===== src/rtl/mlp_stream_loader_if.sv =====
`default_nettype none
// ============================================================================
// mlp_stream_loader_if : feature stream, classifier bus and result handshake
// Revision: 1.0
// ============================================================================
interface mlp_stream_loader_if #(
    parameter int NUM_A    = 16,
    parameter int WIDTH_A  = 4,
    parameter int OUTWIDTH = 4,
    parameter int COUNT_W  = 16
);
    logic                       clr;
    logic                       in_valid;
    logic                       in_ready;
    logic [WIDTH_A-1:0]         in_data;
    logic [NUM_A*WIDTH_A-1:0]   inp_bus;
    logic [OUTWIDTH-1:0]        cls_in;
    logic                       res_valid;
    logic                       res_ready;
    logic [OUTWIDTH-1:0]        res_class;
    logic                       busy;
    logic [COUNT_W-1:0]         vec_count;

    modport master (
        output clr, in_valid, in_data, cls_in, res_ready,
        input  in_ready, inp_bus, res_valid, res_class, busy, vec_count
    );

    modport slave (
        input  clr, in_valid, in_data, cls_in, res_ready,
        output in_ready, inp_bus, res_valid, res_class, busy, vec_count
    );
endinterface
`default_nettype wire


===== src/rtl/mlp_stream_loader.sv =====
`default_nettype none
// ============================================================================
// mlp_stream_loader : packs streamed features for the MLP classifier, waits a
// settle window, captures the class and returns it on a result handshake.
// Revision: 1.0
// ============================================================================
module mlp_stream_loader #(
    parameter int NUM_A         = 16,
    parameter int WIDTH_A       = 4,
    parameter int OUTWIDTH      = 4,
    parameter int SETTLE_CYCLES = 4,
    parameter int COUNT_W       = 16
) (
    input  logic                  clk,
    input  logic                  rst_n,
    mlp_stream_loader_if.slave    bus
);
    localparam int IDX_W = (NUM_A > 1) ? $clog2(NUM_A) : 1;
    localparam logic [IDX_W-1:0] C_LAST_IDX  = IDX_W'(NUM_A - 1);
    localparam logic [7:0]       C_SETTLE_LD = 8'(SETTLE_CYCLES - 1);

    typedef enum logic [1:0] {
        ST_LOAD   = 2'd0,
        ST_SETTLE = 2'd1,
        ST_RESULT = 2'd2
    } state_t;

    state_t                     r_state;
    state_t                     w_state_nxt;
    logic [IDX_W-1:0]           r_idx;
    logic [7:0]                 r_settle_cnt;
    logic [NUM_A*WIDTH_A-1:0]   r_inp_bus;
    logic [OUTWIDTH-1:0]        r_res_class;
    logic                       r_res_valid;
    logic [COUNT_W-1:0]         r_vec_count;
    logic                       w_in_ready;
    logic                       w_accept;
    logic                       w_slot_we;
    logic                       w_consume;

    // Gating with rst_n keeps the upstream from seeing a ready it cannot use.
    assign w_in_ready = (r_state == ST_LOAD) && rst_n;
    assign w_accept   = bus.in_valid && w_in_ready;
    assign w_slot_we  = w_accept && !bus.clr;
    assign w_consume  = r_res_valid && bus.res_ready;

    always_ff @(posedge clk) begin
        if (!rst_n) begin
            r_state <= ST_LOAD;
        end else begin
            r_state <= w_state_nxt;
        end
    end

    always_comb begin
        w_state_nxt = r_state;
        case (r_state)
            ST_LOAD: begin
                if (w_accept && (r_idx == C_LAST_IDX)) begin
                    w_state_nxt = ST_SETTLE;
                end
            end
            ST_SETTLE: begin
                if (r_settle_cnt == 8'd0) begin
                    w_state_nxt = ST_RESULT;
                end
            end
            ST_RESULT: begin
                if (w_consume) begin
                    w_state_nxt = ST_LOAD;
                end
            end
            default: w_state_nxt = ST_LOAD;
        endcase
        if (bus.clr) begin
            w_state_nxt = ST_LOAD;
        end
    end

    always_ff @(posedge clk) begin
        if (!rst_n) begin
            r_idx        <= '0;
            r_settle_cnt <= 8'd0;
            r_res_class  <= '0;
            r_res_valid  <= 1'b0;
            r_vec_count  <= '0;
        end else if (bus.clr) begin
            r_idx       <= '0;
            r_res_valid <= 1'b0;
        end else begin
            case (r_state)
                ST_LOAD: begin
                    if (w_accept) begin
                        if (r_idx == C_LAST_IDX) begin
                            r_idx        <= '0;
                            r_settle_cnt <= C_SETTLE_LD;
                        end else begin
                            r_idx <= r_idx + 1'b1;
                        end
                    end
                end
                ST_SETTLE: begin
                    if (r_settle_cnt == 8'd0) begin
                        r_res_class <= bus.cls_in;
                        r_res_valid <= 1'b1;
                    end else begin
                        r_settle_cnt <= r_settle_cnt - 8'd1;
                    end
                end
                ST_RESULT: begin
                    if (w_consume) begin
                        r_res_valid <= 1'b0;
                        r_vec_count <= r_vec_count + COUNT_W'(1);
                    end
                end
                default: ;
            endcase
        end
    end

    // Each slot only loads on its own index; untouched slots hold old data.
    generate
        for (genvar i = 0; i < NUM_A; i++) begin : g_slot
            always_ff @(posedge clk) begin
                if (!rst_n) begin
                    r_inp_bus[i*WIDTH_A +: WIDTH_A] <= '0;
                end else if (w_slot_we && (r_idx == IDX_W'(i))) begin
                    r_inp_bus[i*WIDTH_A +: WIDTH_A] <= bus.in_data;
                end
            end
        end
    endgenerate

    assign bus.in_ready  = w_in_ready;
    assign bus.inp_bus   = r_inp_bus;
    assign bus.res_valid = r_res_valid;
    assign bus.res_class = r_res_class;
    assign bus.vec_count = r_vec_count;
    assign bus.busy      = (r_state != ST_LOAD) || (r_idx != '0);

endmodule
`default_nettype wire


===== src/flat_wrapper.sv =====
// flat-port wrapper written by rule: the top's interface ports become plain ports
module mlp_stream_loader_flat 
#(
    parameter int NUM_A         = 16,
    parameter int WIDTH_A       = 4,
    parameter int OUTWIDTH      = 4,
    parameter int SETTLE_CYCLES = 4,
    parameter int COUNT_W       = 16
)
  (clk, rst_n, bus_clr, bus_in_valid, bus_in_data, bus_cls_in, bus_res_ready, bus_in_ready, bus_inp_bus, bus_res_valid, bus_res_class, bus_busy, bus_vec_count);
  mlp_stream_loader_if #(.NUM_A(NUM_A), .WIDTH_A(WIDTH_A), .OUTWIDTH(OUTWIDTH), .COUNT_W(COUNT_W)) bus_i ();
  input  logic clk;
  input  logic rst_n;
  input wire logic [$bits(bus_i.clr)-1:0] bus_clr;
  input wire logic [$bits(bus_i.in_valid)-1:0] bus_in_valid;
  input wire logic [$bits(bus_i.in_data)-1:0] bus_in_data;
  input wire logic [$bits(bus_i.cls_in)-1:0] bus_cls_in;
  input wire logic [$bits(bus_i.res_ready)-1:0] bus_res_ready;
  output wire logic [$bits(bus_i.in_ready)-1:0] bus_in_ready;
  output wire logic [$bits(bus_i.inp_bus)-1:0] bus_inp_bus;
  output wire logic [$bits(bus_i.res_valid)-1:0] bus_res_valid;
  output wire logic [$bits(bus_i.res_class)-1:0] bus_res_class;
  output wire logic [$bits(bus_i.busy)-1:0] bus_busy;
  output wire logic [$bits(bus_i.vec_count)-1:0] bus_vec_count;
  assign bus_i.clr = bus_clr;
  assign bus_i.in_valid = bus_in_valid;
  assign bus_i.in_data = bus_in_data;
  assign bus_i.cls_in = bus_cls_in;
  assign bus_i.res_ready = bus_res_ready;
  assign bus_in_ready = bus_i.in_ready;
  assign bus_inp_bus = bus_i.inp_bus;
  assign bus_res_valid = bus_i.res_valid;
  assign bus_res_class = bus_i.res_class;
  assign bus_busy = bus_i.busy;
  assign bus_vec_count = bus_i.vec_count;
  mlp_stream_loader #(.NUM_A(NUM_A), .WIDTH_A(WIDTH_A), .OUTWIDTH(OUTWIDTH), .SETTLE_CYCLES(SETTLE_CYCLES), .COUNT_W(COUNT_W)) u_core (.clk(clk), .rst_n(rst_n), .bus(bus_i));
endmodule

===== config.mk =====
export PLATFORM = ihp-sg13g2
export DESIGN_NAME = mlp_stream_loader_flat
export DESIGN_NICKNAME = d
export VERILOG_FILES = /design/src/rtl/mlp_stream_loader_if.sv /design/src/rtl/mlp_stream_loader.sv /design/src/flat_wrapper.sv
export SDC_FILE = /design/constraint.sdc
export NUM_CORES = 1
export LEC_CHECK = 0
export BUFFER_PORTS_ARGS = -buffer_cell sg13g2_buf_2
export CAP_MARGIN = 20
export CORE_ASPECT_RATIO = 1.5
export CORE_MARGIN = 30
export CORE_UTILIZATION = 59
export CTS_CLUSTER_SIZE = 5
export DETAILED_ROUTE_END_ITERATION = 10
export GPL_TIMING_DRIVEN = 0
export HOLD_SLACK_MARGIN = 0.1
export PLACE_DENSITY_LB_ADDON = 0.3
export SYNTH_ARGS = -nofsm -noshare
export SYNTH_HDL_FRONTEND = slang
export SYNTH_SLANG_ARGS = --single-unit

===== constraint.sdc =====
create_clock -name clk -period 2.3 [get_ports clk]
set_clock_uncertainty 0.2 [all_clocks]
set_input_delay 0.46 -clock clk [delete_from_list [all_inputs] [get_ports clk]]
set_output_delay 0.46 -clock clk [all_outputs]
set_load 0.02 [all_outputs]

==> metrics.txt, run 1 <==
status finished with violations; failing checks fanout limit; first-pass GRT wire length 29.6 mm; DIE AREA 31500 um^2; initial antenna violation count 0; final setup margin 0.183 ns; via count 4190; RSZ-0062 raised after global routing false; FF+latch count, synth 99; Reg clk slew, reported paths 0.03 ns; vias in the first global route 4121; DP Worst Slack 0.167 ns; Initial Util 0.604; WL Metal3 7.31 mm; Finish-stage setup viols 0; post-layout min period 2.12 ns; worst-path cell chain buf_2 > buf_1 > buf_1 > buf_1 > buf_1 > and2_1 > buf_2; Metal4 WL 1.17 mm; Hold Path Class flip-flop to flip-flop; htree depth 4; max-cap violations 0; Avg Vias per Cell 5.82; synthesized cell area 8030 um^2; die width 155 um; pin count of the biggest net entering global routing 17; Core ar. 13300 um^2; antenna fix cells 0; Max stage delay on crit path 0.21 ns; Rows 37; drt drc 0; endpoint type of the worst setup path output pin; gr ovfl total 0; reg2reg setup slack 0.70 ns; Slew Limit Fails 0; WL Metal2 10.9 mm; slowest CP cell buf_1; CTS tree done; CP max FO 8; achievable frequency 472 MHz; die height 203 um; PwrDens 362 nW/um^2; unique cell type count in the Yosys netlist 30; Worst EP arrival 1.46 ns; Clock Tree Buf Depth 2; antenna-violating nets left 0; max-fanout violation count 1; Post-Synthesis Cells 446; Area Growth Syn to Fin 37.9%; Worst Path Required 1.64 ns; Filler cells 457; Final Non-Filler Cells 720; Crit Path Class primary input to output pin; drt total wl 19.5 mm; drt wl/cell 27.0 um; Synth warnings 1; CP dominant cell by count buf_1; final period utilization 0.920; I/O Buffers 97; slew margin rel. 0.856; detailed placement HPWL 14.3 mm; cts bufs inserted 17; Setup TNS 0 ns; clk sinks 99; Startpoint Class primary input; Iteration-0 DRC Markers 301; LEAKAGE 229 nW; Synth Flop Type dfrbpq_1; share of layout cells above drive strength 1 0.167; worst path bufs/invs 6; VDD IR-drop max 4.23 mV; Slew @ Worst Pin 0.362 ns; Final Hold Vio Count 0; gr usage total 0.0849; GP Congestion 0.522; CP delay by family, top buffers and inverters; Hold WS 0.0977 ns; Top-Level Pins 100; share of the yosys chip area belonging to registers 0.604; Root Driver buf_8; cts repair resizes 0; nets@finish 722; Clk Latency, worst-skew pair 0.29 ns; tap cell count 0; Design Power 0.00401 W; First-pass DRT Iterations 4; Synth Area per Inst 18.0 um^2; placed insts 659
[logic make-up after synthesis]
logic type,synth area share
flops,0.604
simple gates,0.208
other cells,0.000903
xor+xnor,0.0343
compound gates,0.113
buf+inv,0.0373
mux,0.00226
[flip-flops by register name (all words and copies together) (netlist names)]
signal	cells
u_core.r_state	2
u_core.bus.vec_count	16
u_core.bus.inp_bus	64
u_core.r_settle_cnt	8
u_core.bus.res_valid	1
u_core.r_idx	4
u_core.bus.res_class	4
[cells in the mapped netlist (3+ instances only)]
library cell   n  area share
a21o_1         3      0.0047
and2_1         9       0.010
xnor2_1        8       0.014
inv_1          6      0.0041
a21oi_1       16       0.018
nand4_1       12       0.016
nor2b_1        4      0.0045
nand2b_1       5      0.0056
xor2_1        11       0.020
or2_1         14       0.016
nor3_1         7      0.0079
buf_1         31       0.028
nor2_1        28       0.025
and3_1         3      0.0047
nand2_1       32       0.029
o21ai_1       76       0.086
dfrbpq_1      99        0.60
nand3_1       66       0.075
[report_power, final]
group          internal (W)  switching, W
registers           0.00234    0.00000224
clock network       0.00106      0.000512
logic             0.0000236     0.0000772
[final timing paths]
kind | start | to | cells after the start
hold reg to reg | u_core.bus.inp_bus[39] | u_core.bus.inp_bus[39] | 2
setup / recovery | rst_n | bus_in_ready | 7
setup reg to reg | u_core.r_settle_cnt[0] | u_core.r_settle_cnt[1] | 6
hold / removal | u_core.bus.inp_bus[39] | u_core.bus.inp_bus[39] | 2
[through the flow]
stage                      util  instance area (um^2)
after floorplan               -                  8750
after global placement    0.724                  9630
after detailed placement  0.734                  9760
after CTS                 0.834                 11100
after global routing      0.834                 11100
final                     0.834                 11100
[cells in the final DEF, fill, tap and decap left out]
cell type,count
a22oi_1,2
a221oi_1,1
and2_1,9
buf_16,16
and4_1,1
nand3_1,66
dfrbpq_1,99
buf_8,2
dlygate4sd3_1,31
a21o_1,3
a21oi_1,16
mux2_1,1
nand2_1,32
tiehi,99
buf_2,99
xor2_1,11
xnor2_1,8
buf_1,49
nor4_1,1
nor4_2,2
or2_1,14
or3_1,1
and3_1,3
nor2_1,28
o21ai_1,76
nand4_1,12
inv_1,19
nand2b_1,5
nor3_1,7
nand3b_1,2
nor2_2,1
nor2b_1,4
[final cells by class]
class | count | area, um^2 | share of cell area
Buffer | 34 | 267 | 0.0241
Multi-Input combinational cell | 306 | 2880 | 0.260
Clock buffer | 17 | 749 | 0.0676
Timing Repair Buffer | 146 | 1520 | 0.137
Tie cell | 99 | 719 | 0.0648
Sequential cell | 99 | 4850 | 0.438
Clock inverter | 13 | 70.8 | 0.00639
Inverter | 6 | 32.7 | 0.00295
[layer usage]
metal,vias up,track usage,part of all wire
Metal1,2071,-,-
Metal2,1947,0.233,0.56
Metal3,169,0.114,0.38
Metal4,3,0.00579,0.060
Metal5,-,0,0.0018
[worst register-to-register path: cells and delay by family (launching register included)]
kind | cells | stage delay [ns]
compound gates | 3 | 0.36
flops | 1 | 0.23
buf+inv | 1 | 0.15
simple gates | 2 | 0.53
[timing repair]
item,in CTS,in global routing
hold buffers,31,0
endpoints found under the setup margin,0,0
endpoints found under the hold margin,31,0
setup buffers,0,0
Note: power is estimated with default switching activity, not from simulation.
==> run 2: changes to the inputs <==
Settings changed: CTS_BUF_LIST set to sg13g2_buf_16.
==> run 2 against run 1 <==
  * The run still ends with fanout limit unresolved
  * Sequential share of layout area fell by 0.21 points
  * Worst hold slack got worse by 0.0021 ns
  * Sequential power barely moved
  * Combinational power barely moved
  * Critical endpoint unchanged
  * Highest routed layer unchanged
==> metrics.txt, run 2 (synthesis results as in run 1) <==
detailed placement HPWL 14.3 mm; Final Hold Vio Count 0; first-pass GRT wire length 31.1 mm; Clock Power Share 0.396; Clock Tree Buf Depth 2; gr usage total 0.0894; First-pass DRT Iterations 4; cell count along the critical path 7; max-fanout violation count 1; Psw 0.000597 W; htree depth 4; Finish-stage setup viols 0; I/O Buffers 97; die width 155 um; Top-Level Pins 100; reg2reg start u_core.r_settle_cnt[0]; DP Worst Slack 0.167 ns; cts bufs inserted 17; CP delay by family, top buffers and inverters; nets@finish 724; endpoint type of the worst setup path output pin; clk sinks 99; Avg Vias per Cell 5.93; Pint 0.00345 W; max-cap violations 0; drt drc 0; Initial Util 0.604; Iteration-0 DRC Markers 333; Area Growth Syn to Fin 38.6%; vias in the first global route 4172; Slew Limit Fails 0; Worst EP arrival 1.46 ns; VDD IR-drop max 4.36 mV; Reg clk slew, reported paths 0.02 ns; max reg flops 64; CP dominant cell by count buf_1; commonest non-fill, non-tap cells in the layout buf_2 (99), dfrbpq_1 (99), tiehi (99); via count 4282; Setup TNS 0 ns; RSZ-0062 raised after global routing false; GP Congestion 0.522; antenna-violating nets left 0; Root Driver buf_16; failing checks fanout limit; R2R Path End u_core.r_settle_cnt[1]; post-layout min period 2.12 ns; R2R depth 6; CP max FO 8; final setup margin 0.185 ns; Clk Latency, worst-skew pair 0.21 ns; pin count of the biggest net entering global routing 17; CP Launch Point rst_n; Worst Path Required 1.64 ns; slew margin rel. 0.861; gr ovfl total 0; Core ar. 13300 um^2; worst path bufs/invs 6; combinational share of power 0.025; worst-path cell chain buf_2 > buf_1 > buf_1 > buf_1 > buf_1 > and2_1 > buf_2; CTS tree done; PwrDens 363 nW/um^2; status finished with violations; Slew @ Worst Pin 0.349 ns; Max stage delay on crit path 0.21 ns; drt total wl 20.5 mm; end of the critical path bus_in_ready; switching part of the total power 0.148; Hold Path Class flip-flop to flip-flop; reg2reg setup slack 0.72 ns; share of layout cells above drive strength 1 0.166; cts repair resizes 0; antenna fix cells 0; drt wl/cell 28.4 um; initial antenna violation count 0; tap cell count 0; slowest CP cell buf_1; achievable frequency 473 MHz; Rows 37; DIE AREA 31500 um^2; Startpoint Class primary input; Crit Path Class primary input to output pin; sequential power share 0.579; final period utilization 0.920; die height 203 um; LEAKAGE 231 nW
-- run 2: power by group through the flow --
| stage | combinational [W] | sequential (W) | clock (W) |
|---|---|---|---|
| floorplan | 0.0000519 | 0.00236 | 0 |
| global placement | 0.0000823 | 0.00236 | 0 |
| detailed placement | 0.0000936 | 0.00236 | 0 |
| CTS | 0.0000955 | 0.00234 | 0.00161 |
| global route | 0.000114 | 0.00234 | 0.00167 |
| finish | 0.000103 | 0.00234 | 0.00160 |
-- run 2: tightest hold or removal path: cells and delay by family (launching register included) --
| family | cells | cell delay, ns |
|---|---|---|
| AO/OA/AOI/OAI | 1 | 0.04 |
| flip-flops | 1 | 0.18 |
| AND/OR/NAND/NOR | 1 | 0.04 |
-- run 2: timing repair --
item	CTS	global route
hold buffers	33	0
setup buffers	0	0
endpoints found under the hold margin	33	0
-- run 2: cell type report --
cell class                 instances  area (um^2)
clock buffer                      17          771
clock inverter                    13         70.8
timing repair buffer             148         1550
multi-input combinational        306         2880
tie                               99          719
inverter                           6         32.7
fill                             437         2160
sequential                        99         4850
buffer                            34          267
-- run 2: worst min-delay path by stage --
| stage | from | endpoint | slack, ns | cells past startpoint |
|---|---|---|---|---|
| finish | u_core.bus.inp_bus[13] | u_core.bus.inp_bus[13] | 0.1 | 2 |
| global route | u_core.bus.inp_bus[37] | u_core.bus.inp_bus[37] | 0.12 | 2 |
| CTS | u_core.bus.inp_bus[51] | u_core.bus.inp_bus[51] | 0.10 | 2 |
| detailed placement | u_core.bus.inp_bus[20] | u_core.bus.inp_bus[20] | 0.08 | 2 |
| global placement | u_core.bus.inp_bus[9] | u_core.bus.inp_bus[9] | 0.07 | 2 |
| floorplan | u_core.r_settle_cnt[7] | u_core.r_settle_cnt[7] | 0.07 | 1 |
-- run 2: through the flow --
step | hold WS (ns) | total power (W) | utilization | cell area, um^2 | cells
6_report | 0.0956 | 0.00404 | 0.838 | 11100 | 722
3_3_place_gp | 0.0738 | 0.00244 | 0.724 | 9630 | 641
5_1_grt | 0.120 | 0.00413 | 0.838 | 11100 | 722
2_1_floorplan | 0.0694 | 0.00241 | - | 8750 | 544
4_1_cts | 0.101 | 0.00404 | 0.838 | 11100 | 722
3_5_place_dp | 0.0792 | 0.00245 | 0.734 | 9760 | 659
-- run 2: per-layer routing --
layer,vias to the layer above,routed length [um],global-route usage
Metal5,-,9,0
Metal4,4,1490,0.00424
Metal3,194,7700,0.119
Metal2,2004,11300,0.248
Metal1,2080,-,-
==> run 3: changes to the inputs <==
Settings changed: SETUP_SLACK_MARGIN set to 0.3.
==> run 3 against run 2 <==
  * The run still ends with fanout limit unresolved
  * Final area increased by 0.13%
  * Fmax increased by 10%
  * Sequential share of layout area decreased by 0.057 points
  * Non-clock buffer count unchanged
  * Setup slack improved by 0.20 ns
  * Via count increased by 0.44%
  * Clock power about the same
  * Register-to-register slack about the same
  * Power about the same
  * Critical path depth unchanged
==> metrics.txt, run 3 (synthesis results as in run 1) <==
share of layout cells above drive strength 1 0.169; final setup margin 0.381 ns; I/O Buffers 97; WL Metal3 7.66 mm; First-pass DRT Iterations 5; CP max FO 8; VDD IR-drop max 4.36 mV; reg2reg setup slack 0.71 ns; max-cap violations 0; nets@finish 724; Crit Path Class primary input to output pin; Hold Path Class flip-flop to flip-flop; status finished with violations; setup bufs post-CTS 0; DP Worst Slack 0.167 ns; Metal4 WL 1.49 mm; drt total wl 20.5 mm; Avg Vias per Cell 5.96; Placed Instance Area 9760 um^2; pin count of the biggest net entering global routing 17; Slew @ Worst Pin 0.349 ns; PwrDens 363 nW/um^2; via count 4301; max reg flops 64; gr usage total 0.0894; Core ar. 13300 um^2; vias in the first global route 4170; first-pass GRT wire length 31.1 mm; final period utilization 0.834; achievable frequency 521 MHz; WL Metal2 11.4 mm; Reg clk slew, reported paths 0.02 ns; Initial Util 0.604; cts bufs inserted 17; Root Driver buf_16; Hold Crit Depth 2; tap cell count 0; RSZ-0062 raised after global routing false; initial antenna violation count 0; post-layout min period 1.92 ns; design area 11200 um^2; Rows 37; antenna-violating nets left 0; slew margin rel. 0.861; Startpoint Class primary input; Area Growth Syn to Fin 38.8%; Hold Startpoint u_core.bus.inp_bus[13]; drt wl/cell 28.4 um; reg2reg start u_core.r_settle_cnt[0]; R2R depth 6; Final Hold Vio Count 0; Worst Path Required 1.64 ns; Slew Limit Fails 0; Iteration-0 DRC Markers 373; Worst EP arrival 1.26 ns; DIE AREA 31500 um^2; Clk Latency, worst-skew pair 0.21 ns; LEAKAGE 232 nW; commonest non-fill, non-tap cells in the layout buf_2 (99), dfrbpq_1 (99), tiehi (99); die height 203 um; antenna fix cells 0; CTS tree done; Hold Path End u_core.bus.inp_bus[13]; Finish-stage setup viols 0; clk sinks 99; max-fanout violation count 1; DR top layer Metal5; R2R Path End u_core.r_settle_cnt[1]; die width 155 um; Top-Level Pins 100; failing checks fanout limit; drt drc 0; gr ovfl total 0; endpoint type of the worst setup path output pin; Clock Tree Buf Depth 2; GP Congestion 0.522; Filler cells 432; Setup TNS 0 ns; detailed placement HPWL 14.3 mm; htree depth 4
## run 3: cell count changes in the layout (fill, tap and decap cells not counted)
cell | previous run | this run
buf_1 | 49 | 47
buf_4 | 0 | 2
## run 3: cell type report
class	count	area, um^2	share of cell area
flip-flops and latches	99	4850	0.435
multi-input cells	306	2880	0.258
repair buffers	148	1560	0.140
clock buffers	17	771	0.0692
tie cells	99	719	0.0644
plain buffers	34	267	0.0239
clock inverters	13	70.8	0.00635
inverters	6	32.7	0.00293
## run 3: through the flow
step / std cells / total power [W] / hold WS, ns / util
detailed placement: 659 / 0.00245 / 0.0792 / 0.734
CTS: 722 / 0.00404 / 0.101 / 0.838
floorplan: 544 / 0.00241 / 0.0694 / -
finish: 722 / 0.00405 / 0.0958 / 0.839
global route: 722 / 0.00413 / 0.120 / 0.839
global placement: 641 / 0.00244 / 0.0738 / 0.724
## run 3: worst max path at each step
stage / start / end / slack [ns]
after floorplan: rst_n / bus_in_ready / 0.63
after global placement: rst_n / bus_in_ready / 0.32
after detailed placement: rst_n / bus_in_ready / 0.17
after CTS: rst_n / bus_in_ready / 0.33
after global routing: rst_n / bus_in_ready / 0.31
final: rst_n / bus_in_ready / 0.38
## run 3: per-layer routing
metal   up-vias  GRT usage
Metal5        -          0
Metal4        2    0.00424
Metal3      216      0.119
Metal2     2000      0.248
Metal1     2083          -
## run 3: critical path, cell delays in order
cell,delay (ns)
buf_2,0.09
buf_1,0.12
buf_4,0.14
buf_1,0.10
buf_4,0.13
and2_1,0.11
buf_2,0.11
## run 3: report_power, final
group          internal (W)  switching [W]  total [W]
registers           0.00234     0.00000224    0.00234
clock network       0.00108       0.000518    0.00160
logic             0.0000247      0.0000794   0.000104
## run 3: what timing repair did
action                                 in CTS  in global routing
gates resized for setup                     2                  2
endpoints found under the hold margin      33                  0
setup endpoints to repair                   1                  1
hold buffers                               33                  0
